**src/rtl/reg_bank_pkg.sv**
```systemverilog
// Shared types and default sizing for the register bank.
package reg_bank_pkg;
  typedef enum logic {IDLE = 1'b0, CLEAR = 1'b1} state_t;
  localparam int DEF_WIDTH = 32;
  localparam int DEF_DEPTH = 32;
endpackage

```
**src/rtl/reg_bank_if.sv**
```systemverilog
// Write/read/clear bus of the register bank.
interface reg_bank_if import reg_bank_pkg::*; #(
  parameter int WIDTH = DEF_WIDTH,
  parameter int DEPTH = DEF_DEPTH
) ();
  localparam int ADDR_W = $clog2(DEPTH);

  logic              clr_req;
  logic              busy;
  logic              we;
  logic [ADDR_W-1:0] waddr;
  logic [WIDTH/8-1:0] wbe;
  logic [WIDTH-1:0]  wdata;
  logic [ADDR_W-1:0] raddr_a;
  logic [ADDR_W-1:0] raddr_b;
  logic [WIDTH-1:0]  rdata_a;
  logic [WIDTH-1:0]  rdata_b;

  modport master (
    output clr_req, we, waddr, wbe, wdata, raddr_a, raddr_b,
    input  busy, rdata_a, rdata_b
  );
  modport slave (
    input  clr_req, we, waddr, wbe, wdata, raddr_a, raddr_b,
    output busy, rdata_a, rdata_b
  );
endinterface

```
**src/rtl/reg_bank_rdport.sv**
```systemverilog
// One combinational read port: decode, range/R0 masking and same-cycle write bypass.
module reg_bank_rdport import reg_bank_pkg::*; #(
  parameter int  WIDTH   = DEF_WIDTH,
  parameter int  DEPTH   = DEF_DEPTH,
  parameter bit  ZERO_R0 = 1'b1,
  localparam int ADDR_W  = $clog2(DEPTH)
) (
  input  logic [DEPTH-1:0][WIDTH-1:0] mem,
  input  logic [ADDR_W-1:0]           raddr,
  input  logic                        byp_en,
  input  logic [ADDR_W-1:0]           waddr,
  input  logic [WIDTH/8-1:0]          wbe,
  input  logic [WIDTH-1:0]            wdata,
  output logic [WIDTH-1:0]            rdata
);
  logic in_range;

  always_comb begin
    in_range = int'(raddr) < DEPTH;
    rdata    = in_range ? mem[raddr] : '0;
    // byp_en already implies waddr is in range and not a dropped R0 write
    if (byp_en && raddr == waddr) begin
      for (int i = 0; i < WIDTH/8; i++)
        if (wbe[i]) rdata[8*i +: 8] = wdata[8*i +: 8];
    end
    if (!in_range || (ZERO_R0 && raddr == '0)) rdata = '0;
  end
endmodule

```
**src/rtl/reg_bank.sv**
```systemverilog
// Dual-read, single-write register bank with byte enables and a DEPTH-cycle clear sweep.
module reg_bank import reg_bank_pkg::*; #(
  parameter int WIDTH   = DEF_WIDTH,
  parameter int DEPTH   = DEF_DEPTH,
  parameter bit ZERO_R0 = 1'b1
) (
  input logic       clk,
  input logic       reset,
  reg_bank_if.slave bus
);
  localparam int ADDR_W = $clog2(DEPTH);
  localparam int NB     = WIDTH/8;
  localparam int NUM_RP = 2;

  state_t                      state;
  logic [ADDR_W-1:0]           idx;
  logic [DEPTH-1:0][WIDTH-1:0] mem;
  logic                        wr_ok;
  logic [NUM_RP-1:0][ADDR_W-1:0] raddr;
  logic [NUM_RP-1:0][WIDTH-1:0]  rdata;

  // A write that will commit at the next edge; also gates the read bypass.
  assign wr_ok = bus.we && !bus.clr_req && (state == IDLE) && !reset &&
                 (int'(bus.waddr) < DEPTH) && !(ZERO_R0 && bus.waddr == '0);

  always_ff @(posedge clk) begin
    if (reset) begin
      mem      <= '0;
      state    <= IDLE;
      idx      <= '0;
      bus.busy <= 1'b0;
    end else begin
      case (state)
        IDLE: begin
          if (bus.clr_req) begin
            state    <= CLEAR;
            idx      <= '0;
            bus.busy <= 1'b1;
          end else if (wr_ok) begin
            for (int i = 0; i < NB; i++)
              if (bus.wbe[i]) mem[bus.waddr][8*i +: 8] <= bus.wdata[8*i +: 8];
          end
        end
        CLEAR: begin
          mem[idx] <= '0;
          if (idx == ADDR_W'(DEPTH-1)) begin
            state    <= IDLE;
            idx      <= '0;
            bus.busy <= 1'b0;
          end else begin
            idx <= idx + ADDR_W'(1);
          end
        end
      endcase
    end
  end

  assign raddr = {bus.raddr_b, bus.raddr_a};

  for (genvar p = 0; p < NUM_RP; p++) begin : g_rd
    reg_bank_rdport #(.WIDTH(WIDTH), .DEPTH(DEPTH), .ZERO_R0(ZERO_R0)) u_rd (
      .mem   (mem),
      .raddr (raddr[p]),
      .byp_en(wr_ok),
      .waddr (bus.waddr),
      .wbe   (bus.wbe),
      .wdata (bus.wdata),
      .rdata (rdata[p])
    );
  end

  assign bus.rdata_a = rdata[0];
  assign bus.rdata_b = rdata[1];
endmodule

```
**src/flat_wrapper.sv**
```systemverilog
// flat-port wrapper written by rule: the top's interface ports become plain ports
module reg_bank_flat import reg_bank_pkg::*;
#(
  parameter int WIDTH   = DEF_WIDTH,
  parameter int DEPTH   = DEF_DEPTH,
  parameter bit ZERO_R0 = 1'b1
)
  (clk, reset, bus_clr_req, bus_we, bus_waddr, bus_wbe, bus_wdata, bus_raddr_a, bus_raddr_b, bus_busy, bus_rdata_a, bus_rdata_b);
  reg_bank_if #(.WIDTH(WIDTH), .DEPTH(DEPTH)) bus_i ();
  input logic clk;
  input logic reset;
  input wire logic [$bits(bus_i.clr_req)-1:0] bus_clr_req;
  input wire logic [$bits(bus_i.we)-1:0] bus_we;
  input wire logic [$bits(bus_i.waddr)-1:0] bus_waddr;
  input wire logic [$bits(bus_i.wbe)-1:0] bus_wbe;
  input wire logic [$bits(bus_i.wdata)-1:0] bus_wdata;
  input wire logic [$bits(bus_i.raddr_a)-1:0] bus_raddr_a;
  input wire logic [$bits(bus_i.raddr_b)-1:0] bus_raddr_b;
  output wire logic [$bits(bus_i.busy)-1:0] bus_busy;
  output wire logic [$bits(bus_i.rdata_a)-1:0] bus_rdata_a;
  output wire logic [$bits(bus_i.rdata_b)-1:0] bus_rdata_b;
  assign bus_i.clr_req = bus_clr_req;
  assign bus_i.we = bus_we;
  assign bus_i.waddr = bus_waddr;
  assign bus_i.wbe = bus_wbe;
  assign bus_i.wdata = bus_wdata;
  assign bus_i.raddr_a = bus_raddr_a;
  assign bus_i.raddr_b = bus_raddr_b;
  assign bus_busy = bus_i.busy;
  assign bus_rdata_a = bus_i.rdata_a;
  assign bus_rdata_b = bus_i.rdata_b;
  reg_bank #(.WIDTH(WIDTH), .DEPTH(DEPTH), .ZERO_R0(ZERO_R0)) u_core (.clk(clk), .reset(reset), .bus(bus_i));
endmodule
```
**config.mk**
```make
export PLATFORM = asap7
export DESIGN_NAME = reg_bank_flat
export DESIGN_NICKNAME = d
export VERILOG_FILES = /design/src/rtl/reg_bank_pkg.sv /design/src/rtl/reg_bank_if.sv /design/src/rtl/reg_bank_rdport.sv /design/src/rtl/reg_bank.sv /design/src/flat_wrapper.sv
export SDC_FILE = /design/constraint.sdc
export NUM_CORES = 2
export LEC_CHECK = 0
export BUFFER_PORTS_ARGS = -buffer_cell BUFx3_ASAP7_75t_R
export CAP_MARGIN = 15
export CORE_UTILIZATION = 60
export CORNER = TC
export DETAILED_ROUTE_END_ITERATION = 7
export PLACE_DENSITY = 0.79
export SLEW_MARGIN = 20
export SYNTH_ARGS = -nofsm -noshare
export SYNTH_HDL_FRONTEND = slang
export SYNTH_HIERARCHICAL = 1
export SYNTH_MINIMUM_KEEP_SIZE = 0
export SYNTH_SLANG_ARGS = --single-unit
export TNS_END_PERCENT = 1
```
**constraint.sdc**
```tcl
# times in ps, capacitances in fF
create_clock -name clk -period 725 [get_ports clk]
set_input_delay 72.5 -clock clk [delete_from_list [all_inputs] [get_ports clk]]
set_output_delay 72.5 -clock clk [all_outputs]
set_load 2 [all_outputs]
```
**asap7_excerpts/config.mk**
```make
# Excerpt of asap7/config.mk
# The design's config.mk overrides what is set with ?=.
export DONT_USE_CELLS          = *x1p*_ASAP7* *xp*_ASAP7*
export DONT_USE_CELLS          += SDF* ICG*
export PLACE_DENSITY ?= 0.60
export MIN_ROUTING_LAYER       ?= M2
export MIN_CLK_ROUTING_LAYER   ?= M4
export MAX_ROUTING_LAYER       ?= M7
```
**asap7_excerpts/tech.lef**
```lef
# Excerpt of asap7/lef/asap7_tech_1x_201209.lef
LAYER M1
  TYPE ROUTING ;
  DIRECTION VERTICAL ;
  PITCH 0.036 ;
  WIDTH 0.018 ;
END M1
LAYER M2
  TYPE ROUTING ;
  DIRECTION HORIZONTAL ;
  WIDTH 0.018 ;
  PITCH 0.045 0.036 ;
END M2
LAYER M3
  TYPE ROUTING ;
  DIRECTION VERTICAL ;
  PITCH 0.036 ;
  WIDTH 0.018 ;
END M3
LAYER M4
  TYPE ROUTING ;
  DIRECTION HORIZONTAL ;
  PITCH 0.048 ;
  WIDTH 0.024 ;
END M4
LAYER M5
  TYPE ROUTING ;
  DIRECTION VERTICAL ;
  PITCH 0.048 ;
  WIDTH 0.024 ;
END M5
LAYER M6
  TYPE ROUTING ;
  DIRECTION HORIZONTAL ;
  PITCH 0.064 ;
  WIDTH 0.032 ;
END M6
LAYER M7
  TYPE ROUTING ;
  DIRECTION VERTICAL ;
  PITCH 0.064 ;
  WIDTH 0.032 ;
  TYPE ROUTING ;
  DIRECTION VERTICAL ;
END M7
# Excerpt of asap7/lef/asap7sc7p5t_28_R_1x_220121a.lef
SITE asap7sc7p5t
  CLASS CORE ;
  SIZE 0.054 BY 0.270 ;
END asap7sc7p5t
```
**asap7_excerpts/setRC.tcl**
```tcl
# Excerpt of asap7/setRC.tcl
# kohm/um and fF/um, for estimates until the routed wires are extracted.
set_layer_rc -layer M2 -resistance 4.62311E-02 -capacitance 1.84542E-01
set_layer_rc -layer M3 -resistance 3.63251E-02 -capacitance 1.53955E-01
set_layer_rc -layer M4 -resistance 2.03083E-02 -capacitance 1.89434E-01
set_layer_rc -layer M5 -resistance 1.93005E-02 -capacitance 1.71593E-01
set_layer_rc -layer M6 -resistance 1.18619E-02 -capacitance 1.76146E-01
set_layer_rc -layer M7 -resistance 1.25311E-02 -capacitance 1.47030E-01
set_wire_rc -signal -resistance 3.23151E-02 -capacitance 1.73323E-01
set_wire_rc -clock -resistance 5.13971E-02 -capacitance 1.44549E-01
```
**asap7_excerpts/cells.lib**
```liberty
/* Excerpt of the cell library that the flow read, with its values unchanged. It holds, for a
   selection of cell families, the type with the most total area after synthesis. Some cells of the
   worst setup path after synthesis are included. Some of that path's arcs have their delay table,
   with only the index points near the path's slews and loads. Of an arc's conditions, only those
   that set its delay on the path are kept. All files have the units and conditions of the first.
   Other cells, attributes and tables are omitted. */
/* asap7/lib/NLDM/asap7sc7p5t_AO_RVT_TT_nldm_211120.lib.gz */
library (asap7sc7p5t_AO_RVT_TT_nldm_211120) {
  delay_model : table_lookup;
  capacitive_load_unit (1,ff);
  leakage_power_unit : "1pW";
  time_unit : "1ps";
  voltage_unit : "1V";
  input_threshold_pct_fall : 50;
  input_threshold_pct_rise : 50;
  nom_temperature : 25;
  nom_voltage : 0.7;
  output_threshold_pct_fall : 50;
  output_threshold_pct_rise : 50;
  slew_lower_threshold_pct_fall : 10;
  slew_lower_threshold_pct_rise : 10;
  slew_upper_threshold_pct_fall : 90;
  slew_upper_threshold_pct_rise : 90;
  operating_conditions (PVT_0P7V_25C) {
    process : 1;
    temperature : 25;
    voltage : 0.7;
  }
  lu_table_template (delay_template_7x7_x1) {
    variable_1 : input_net_transition;
    variable_2 : total_output_net_capacitance;
  }
  cell (AO21x1_ASAP7_75t_R) {
    area : 0.08748;
    pin (Y) {
      direction : output;
      function : "(A1 * A2) + (B)";
      timing () {
        related_pin : "B";
        timing_sense : positive_unate;
        timing_type : combinational;
        when : "(!A1 * A2)";
        cell_fall (delay_template_7x7_x1) {
          index_1 ("10, 20, 40");
          index_2 ("0.72, 1.44, 2.88");
          values ( \
            "22.0584, 25.1099, 30.3734", \
            "24.6174, 27.6486, 32.9208", \
            "28.9417, 32.0751, 37.433" \
          );
        }
      }
    }
    pin (A1) {
      direction : input;
      capacitance : 0.556025;
    }
    pin (A2) {
      direction : input;
      capacitance : 0.57002;
    }
    pin (B) {
      direction : input;
      capacitance : 0.570737;
    }
  }
}
/* asap7/lib/NLDM/asap7sc7p5t_INVBUF_RVT_TT_nldm_220122.lib.gz */
library (asap7sc7p5t_INVBUF_RVT_TT_nldm_211120) {
  lu_table_template (delay_template_7x7_x1) {
    variable_1 : input_net_transition;
    variable_2 : total_output_net_capacitance;
  }
  cell (BUFx2_ASAP7_75t_R) {
    area : 0.0729;
    pin (Y) {
      direction : output;
      function : "A";
      timing () {
        related_pin : "A";
        timing_sense : positive_unate;
        timing_type : combinational;
        cell_rise (delay_template_7x7_x1) {
          index_1 ("5, 10, 20");
          index_2 ("2.88, 5.76, 11.52");
          values ( \
            "20.4947, 26.5415, 38.1179", \
            "22.2233, 28.3809, 39.8884", \
            "25.515, 31.5351, 43.0399" \
          );
        }
      }
    }
    pin (A) {
      direction : input;
      capacitance : 0.534279;
    }
  }
  cell (INVx1_ASAP7_75t_R) {
    area : 0.04374;
    leakage_power () {
      value : 51.1588;
    }
    pin (Y) {
      direction : output;
      function : "!A";
      timing () {
        related_pin : "A";
        timing_sense : negative_unate;
        timing_type : combinational;
        cell_rise (delay_template_7x7_x1) {
          index_1 ("10, 20, 40, 80");
          index_2 ("0.72, 1.44");
          values ( \
            "8.69936, 11.6159", \
            "11.5932, 15.2686", \
            "15.6899, 20.6986", \
            "21.0838, 28.1233" \
          );
        }
      }
    }
    pin (A) {
      direction : input;
      capacitance : 0.619928;
    }
  }
}
/* asap7/lib/NLDM/asap7sc7p5t_OA_RVT_TT_nldm_211120.lib.gz */
library (asap7sc7p5t_OA_RVT_TT_nldm_211120) {
  cell (OAI22x1_ASAP7_75t_R) {
    area : 0.1458;
    leakage_power () {
      value : 175.944;
    }
    pin (Y) {
      direction : output;
      function : "(!A1 * !A2) + (!B1 * !B2)";
    }
    pin (A1) {
      direction : input;
      capacitance : 1.07027;
    }
    pin (A2) {
      direction : input;
      capacitance : 1.2082;
    }
    pin (B1) {
      direction : input;
      capacitance : 0.978748;
    }
    pin (B2) {
      direction : input;
      capacitance : 1.12179;
    }
  }
}
/* asap7/lib/NLDM/asap7sc7p5t_SEQ_RVT_TT_nldm_220123.lib */
library (asap7sc7p5t_SEQ_RVT_TT_nldm_220123) {
  cell (DFFHQNx1_ASAP7_75t_R) {
    area : 0.2916;
    leakage_power () {
      value : 229.737;
    }
    pin (QN) {
      direction : output;
      function : "IQN";
    }
    pin (CLK) {
      direction : input;
      capacitance : 0.474736;
    }
    pin (D) {
      direction : input;
      capacitance : 0.558822;
    }
    ff (IQN,IQNN) {
      clocked_on : "CLK";
      next_state : "!D";
    }
  }
}
/* asap7/lib/NLDM/asap7sc7p5t_SIMPLE_RVT_TT_nldm_211120.lib.gz */
library (asap7sc7p5t_SIMPLE_RVT_TT_nldm_211120) {
  lu_table_template (delay_template_7x7_x1) {
    variable_1 : input_net_transition;
    variable_2 : total_output_net_capacitance;
  }
  cell (AND4x1_ASAP7_75t_R) {
    area : 0.10206;
    pin (Y) {
      direction : output;
      function : "(A * B * C * D)";
      timing () {
        related_pin : "A";
        timing_sense : positive_unate;
        timing_type : combinational;
        cell_rise (delay_template_7x7_x1) {
          index_1 ("10, 20");
          index_2 ("0.72, 1.44, 2.88");
          values ( \
            "27.5484, 31.7214, 38.6715", \
            "30.1695, 34.3027, 41.2806" \
          );
        }
      }
    }
    pin (A) {
      direction : input;
      capacitance : 0.59462;
    }
    pin (B) {
      direction : input;
      capacitance : 0.552521;
    }
    pin (C) {
      direction : input;
      capacitance : 0.549304;
    }
    pin (D) {
      direction : input;
      capacitance : 0.567779;
    }
  }
  cell (NAND2x1_ASAP7_75t_R) {
    area : 0.08748;
    leakage_power () {
      value : 91.2355;
    }
    pin (Y) {
      direction : output;
      function : "(!A) + (!B)";
    }
    pin (A) {
      direction : input;
      capacitance : 0.990183;
    }
    pin (B) {
      direction : input;
      capacitance : 0.990331;
    }
  }
  cell (NOR2x1_ASAP7_75t_R) {
    area : 0.08748;
    pin (Y) {
      direction : output;
      function : "(!A * !B)";
      timing () {
        related_pin : "A";
        timing_sense : negative_unate;
        timing_type : combinational;
        cell_fall (delay_template_7x7_x1) {
          index_1 ("20, 40");
          index_2 ("1.44, 2.88, 5.76, 11.52");
          values ( \
            "16.4268, 21.2972, 30.6636, 49.3392", \
            "21.9899, 28.065, 37.7846, 56.781" \
          );
        }
      }
    }
    pin (A) {
      direction : input;
      capacitance : 1.00136;
    }
    pin (B) {
      direction : input;
      capacitance : 1.01718;
    }
  }
}
```
# --- The excerpt's cells in the synthesized netlist ---
synth_cell_usage:
  columns: ["lib_cell", "count", "area_um2"]
  rows:
  - ["DFFHQNx1", 1031, 300.640]
  - ["OAI22x1", 910, 132.678]
  - ["NAND2x1", 1109, 97.015]
  - ["INVx1", 2056, 89.929]
  - ["BUFx2", 562, 40.970]
  - ["AO21x1", 194, 16.971]
  - ["NOR2x1", 50, 4.374]
  - ["AND4x1", 21, 2.143]
  - ["types not in the excerpt (36)", 2045, 244.973]
  - ["total", 7978, 929.694]

# --- Worst setup path after synthesis, arc by arc ---
# No wires, ideal clock.
synth_launch:
  kind: "input port to output port"
  input_arrival_ps: 72.5
synth_arcs:
  columns: ["lib_cell", "arc", "edges", "input_transition_ps", "output_load_fF", "arc_delay_ps", "out_arrival_ps"]
  rows:
  - ["BUFx2", "A->Y", "rise->rise", 0.0, 5.57, 24.3, 96.8]
  - ["NOR2x1", "A->Y", "rise->fall", 28.1, 3.21, 25.1, 122.0]
  - ["AND3x1", "C->Y", "fall->fall", 30.0, 4.63, 36.7, 158.7]
  - ["INVx1", "A->Y", "fall->rise", 33.9, 0.57, 13.5, 172.1]
  - ["AND4x1", "D->Y", "rise->rise", 14.7, 1.19, 33.9, 206.1]
  - ["AND4x1", "A->Y", "rise->rise", 18.9, 2.21, 37.8, 243.8]
  - ["AND3x1", "B->Y", "rise->rise", 27.3, 1.20, 30.3, 274.2]
  - ["BUFx6f", "A->Y", "rise->rise", 17.1, 7.58, 22.5, 296.7]
  - ["BUFx6f", "A->Y", "rise->rise", 15.5, 6.91, 21.5, 318.2]
  - ["AOI211x1", "C->Y", "rise->fall", 14.5, 0.57, 10.0, 328.2]
  - ["AO21x1", "B->Y", "fall->fall", 19.3, 0.54, 23.7, 351.8]
  - ["AO22x2", "B1->Y", "fall->fall", 8.8, 2.00, 28.6, 380.5]
synth_capture:
  arrival_time_ps: 380.5
  required_ps: 652.5
  path_slack_ps: 272.0

==> flow_summary.toml <==
[run_status]
status = "finished with violations"
failed_checks = "max-slew violations"

[critical_path]
path_cells = "BUFx12, BUFx24, BUFx24, BUFx10, OA211x2, OA33x2, NAND2x1, AO221x2, BUFx3"
arrival_ps = 596
crit_path_end_kind = "primary output"
max_stage_delay_ps = 75
cp_common_cell = "BUFx24"
r2r_cells = 6
startpoint = "bus_raddr_a[1]"
cp-start-kind = "input port"
cp_slowest_cell = "OA211x2"
r2r_end = "u_core/mem[107]"
cp_max_fo = 113
reg2reg_slack_ps = 189
critical_path_required_ps = 653
crit_path_end = "bus_rdata_a[17]"
crit_type = "in -> out"
crit-reg2reg-launch = "u_core/state"

[synthesis]
synthFlopType = "DFFHQNx1"
synth_cells = 7978
syn-num-nets = 8033
synthDistinctLibCells = 44
synth_seq_cells = 1031
yosysSeqAreaShare = 0.323
synth_async_sr_flop_share = 0
yosys_warnings = 35
mappedNetlistArea_um2 = 930
synth_area_per_cell_um2 = 0.117

[sta]
max_freq_mhz = 1500
tns_ps = 0
period_share = 0.923
max_slew_margin = -0.00553
post-route-min-period_ps = 669
setup_viol = 0
worst_slack_ps = 56.2
worst_pin_slew_ps = 322
rsz0062_at_grt = "false"
finalHoldViolCount = 0
slew_violations = 9
skew_ps = 13.3

[cts]
clock_latency_ps = 113
postCtsSetupRepairBufs = 0
cts_buffers = 55
clockBufferDepth = 3
hold_buffers = 0
path_clk_slew_ps = 18
cts_sinks = 1031
cts_tree = "built"
clockRootBuffer = "BUFx8"
ctsResizeCount = 0
htree_levels = 2

[finish]
final_nets = 7594
layout-drive-gt1-share = 0.253
diodes = 0
fillers = 7679
area_growth_pct = -0.0314
fin_util = 0.604

[grt]
grt_max_degree = 146
grt.busiest_layer = "M2"
overflow = 0
m3_usage = 0.351
use_m2 = 0.401
grt_pass1_wl_mm = 37.9
grtUsageTotal = 0.179
m4_usage = 0.0801
grt_pass1_vias = 62000

[detailed_routing]
vias = 73600
totalWireLength_mm = 26.7
wl_m4_mm = 5.12
viasPerCell = 9.26
firstDrtPassIters = 6
routedWlPerCell_um = 3.36
antenna_left = 0
wl_m3_mm = 12.3
drc = 0
wl_m2_mm = 8.06
drt_iter0_drc = 2374

[hold_path]
min_from = "bus_wdata[27]"
hold_class = "in -> reg"

[pwr]
p_per_area_nw_per_um2 = 3780
total_power_w = 0.00351
p_int_w = 0.00255
switching_share = 0.274
ir_drop_v = 0.00244
p_clk_frac = 0.365
p_leak_nw = 789
pwr-share-seq = 0.482
p_switching_w = 0.000962
p_comb_frac = 0.153

[flow_run]
drv_cap = 0

[floorplan]
fp-row-count = 145
die_w_um = 41.4
io_pins = 120
die_h_um = 41.4
coreArea_um2 = 1540
initial_core_util = 0.604
dieArea_um2 = 1710

[placement]
portBuffers = 119
place_congestion = 0.643
place_ws_ps = 114
post-dp-hpwl_mm = 17.7
## per-stage QoR
stage	hold WS, ps	area (um^2)	instances
after global placement	52.2	903	7839
after global routing	3.69	929	7947
after floorplan	51.0	930	7978
after detailed placement	52.4	903	7839
after CTS	0.139	927	7941
final	11.9	929	7947
## per-layer routing
layer | share of wire | vias to the layer above
M6 | 0.0020 | 0
M7 | 0 | -
M4 | 0.19 | 879
M5 | 0.043 | 49
M2 | 0.30 | 38900
M1 | - | 26100
M3 | 0.46 | 7713
## critical path: cells and delay by family
kind                   cells  cell delay, ps
AOI/OAI and AO/OA          3             153
and+or+nand+nor            1              19
buffers and inverters      5             187
## cells by family after synthesis
logic type                count (synthesis)  share of synthesized area
buffers and inverters                  2787                      0.162
AOI/OAI and AO/OA                      2587                      0.359
and+or+nand+nor                        1563                      0.154
DFF                                    1031                      0.323
xor gates and xnor gates                 10                    0.00176
## synthesized netlist by cell type, types with 16 or more instances
cell type | instances | area (um^2)
INVx1 | 2056 | 89.9
NAND2x1 | 1109 | 97.0
DFFHQNx1 | 1031 | 301
OA211x2 | 1010 | 118
OAI22x1 | 910 | 133
BUFx2 | 562 | 41.0
OA33x2 | 244 | 35.6
AO21x1 | 194 | 17.0
AND2x2 | 116 | 10.1
AO32x1 | 97 | 11.3
BUFx3 | 90 | 7.87
NAND2x2 | 85 | 12.4
AND3x1 | 81 | 7.09
NOR2x1 | 50 | 4.37
AOI211x1 | 47 | 8.22
OR2x2 | 46 | 4.02
BUFx6f | 32 | 4.67
OR3x1 | 29 | 2.54
BUFx4f | 24 | 2.80
AO221x1 | 22 | 3.21
AND4x1 | 21 | 2.14
AO221x2 | 16 | 2.57
## power groups by stage
stage,logic [W],registers [W],clock network (W)
6_report,0.000536,0.00169,0.00128
5_1_grt,0.000543,0.00169,0.00132
4_1_cts,0.000519,0.00170,0.00128
3_5_place_dp,0.000518,0.00175,0
3_3_place_gp,0.000516,0.00175,0
2_1_floorplan,0.000443,0.00175,0
## layout make-up
| class | instances | area [um^2] | share of cell area |
|---|---|---|---|
| multi-input combinational | 4160 | 479 | 0.515 |
| sequential | 1031 | 301 | 0.323 |
| clock buffer | 84 | 22.5 | 0.0242 |
| inverter | 2063 | 90.5 | 0.0973 |
| timing repair buffer | 228 | 24.8 | 0.0267 |
| clock inverter | 18 | 1.88 | 0.00202 |
| tap | 363 | 10.6 | 0.0114 |
## state kept, by name, indices dropped and copies added, names as in the netlist
name / cells
u_core/idx: 5
u_core/mem: 1024
u_core/state: 1
u_core/bus.busy: 1
## cells in the final DEF (no fill, tap or decap), types with 12 or more instances in the layout
cell type,count
AND2x2,116
AND3x1,81
AND4x1,21
AO21x1,194
AO21x2,14
AO221x1,22
AO221x2,16
AO22x2,14
AO32x1,97
AOI211x1,47
BUFx10,17
BUFx16f,51
BUFx3,184
BUFx6f,25
DFFHQNx1,1030
INVx1,2056
INVx3,12
NAND2x1,1109
NAND2x2,85
NOR2x1,50
OA211x2,1010
OA21x2,13
OA33x2,244
OAI22x1,910
OR2x2,46
OR3x1,29
## worst min-delay path by stage
| stage | slack (ps) | endpoint | depth (start not counted) |
|---|---|---|---|
| after global routing | 4 | u_core/mem[218] | 3 |
| after detailed placement | 52 | u_core/mem[924] | 1 |
| final | 12 | u_core/mem[155] | 3 |
| after CTS | 0.1 | u_core/mem[155] | 3 |
| after global placement | 52 | u_core/mem[191] | 1 |
| after floorplan | 51 | u_core/mem[104] | 1 |
No activity file was read; power rests on OpenSTA's default activity.
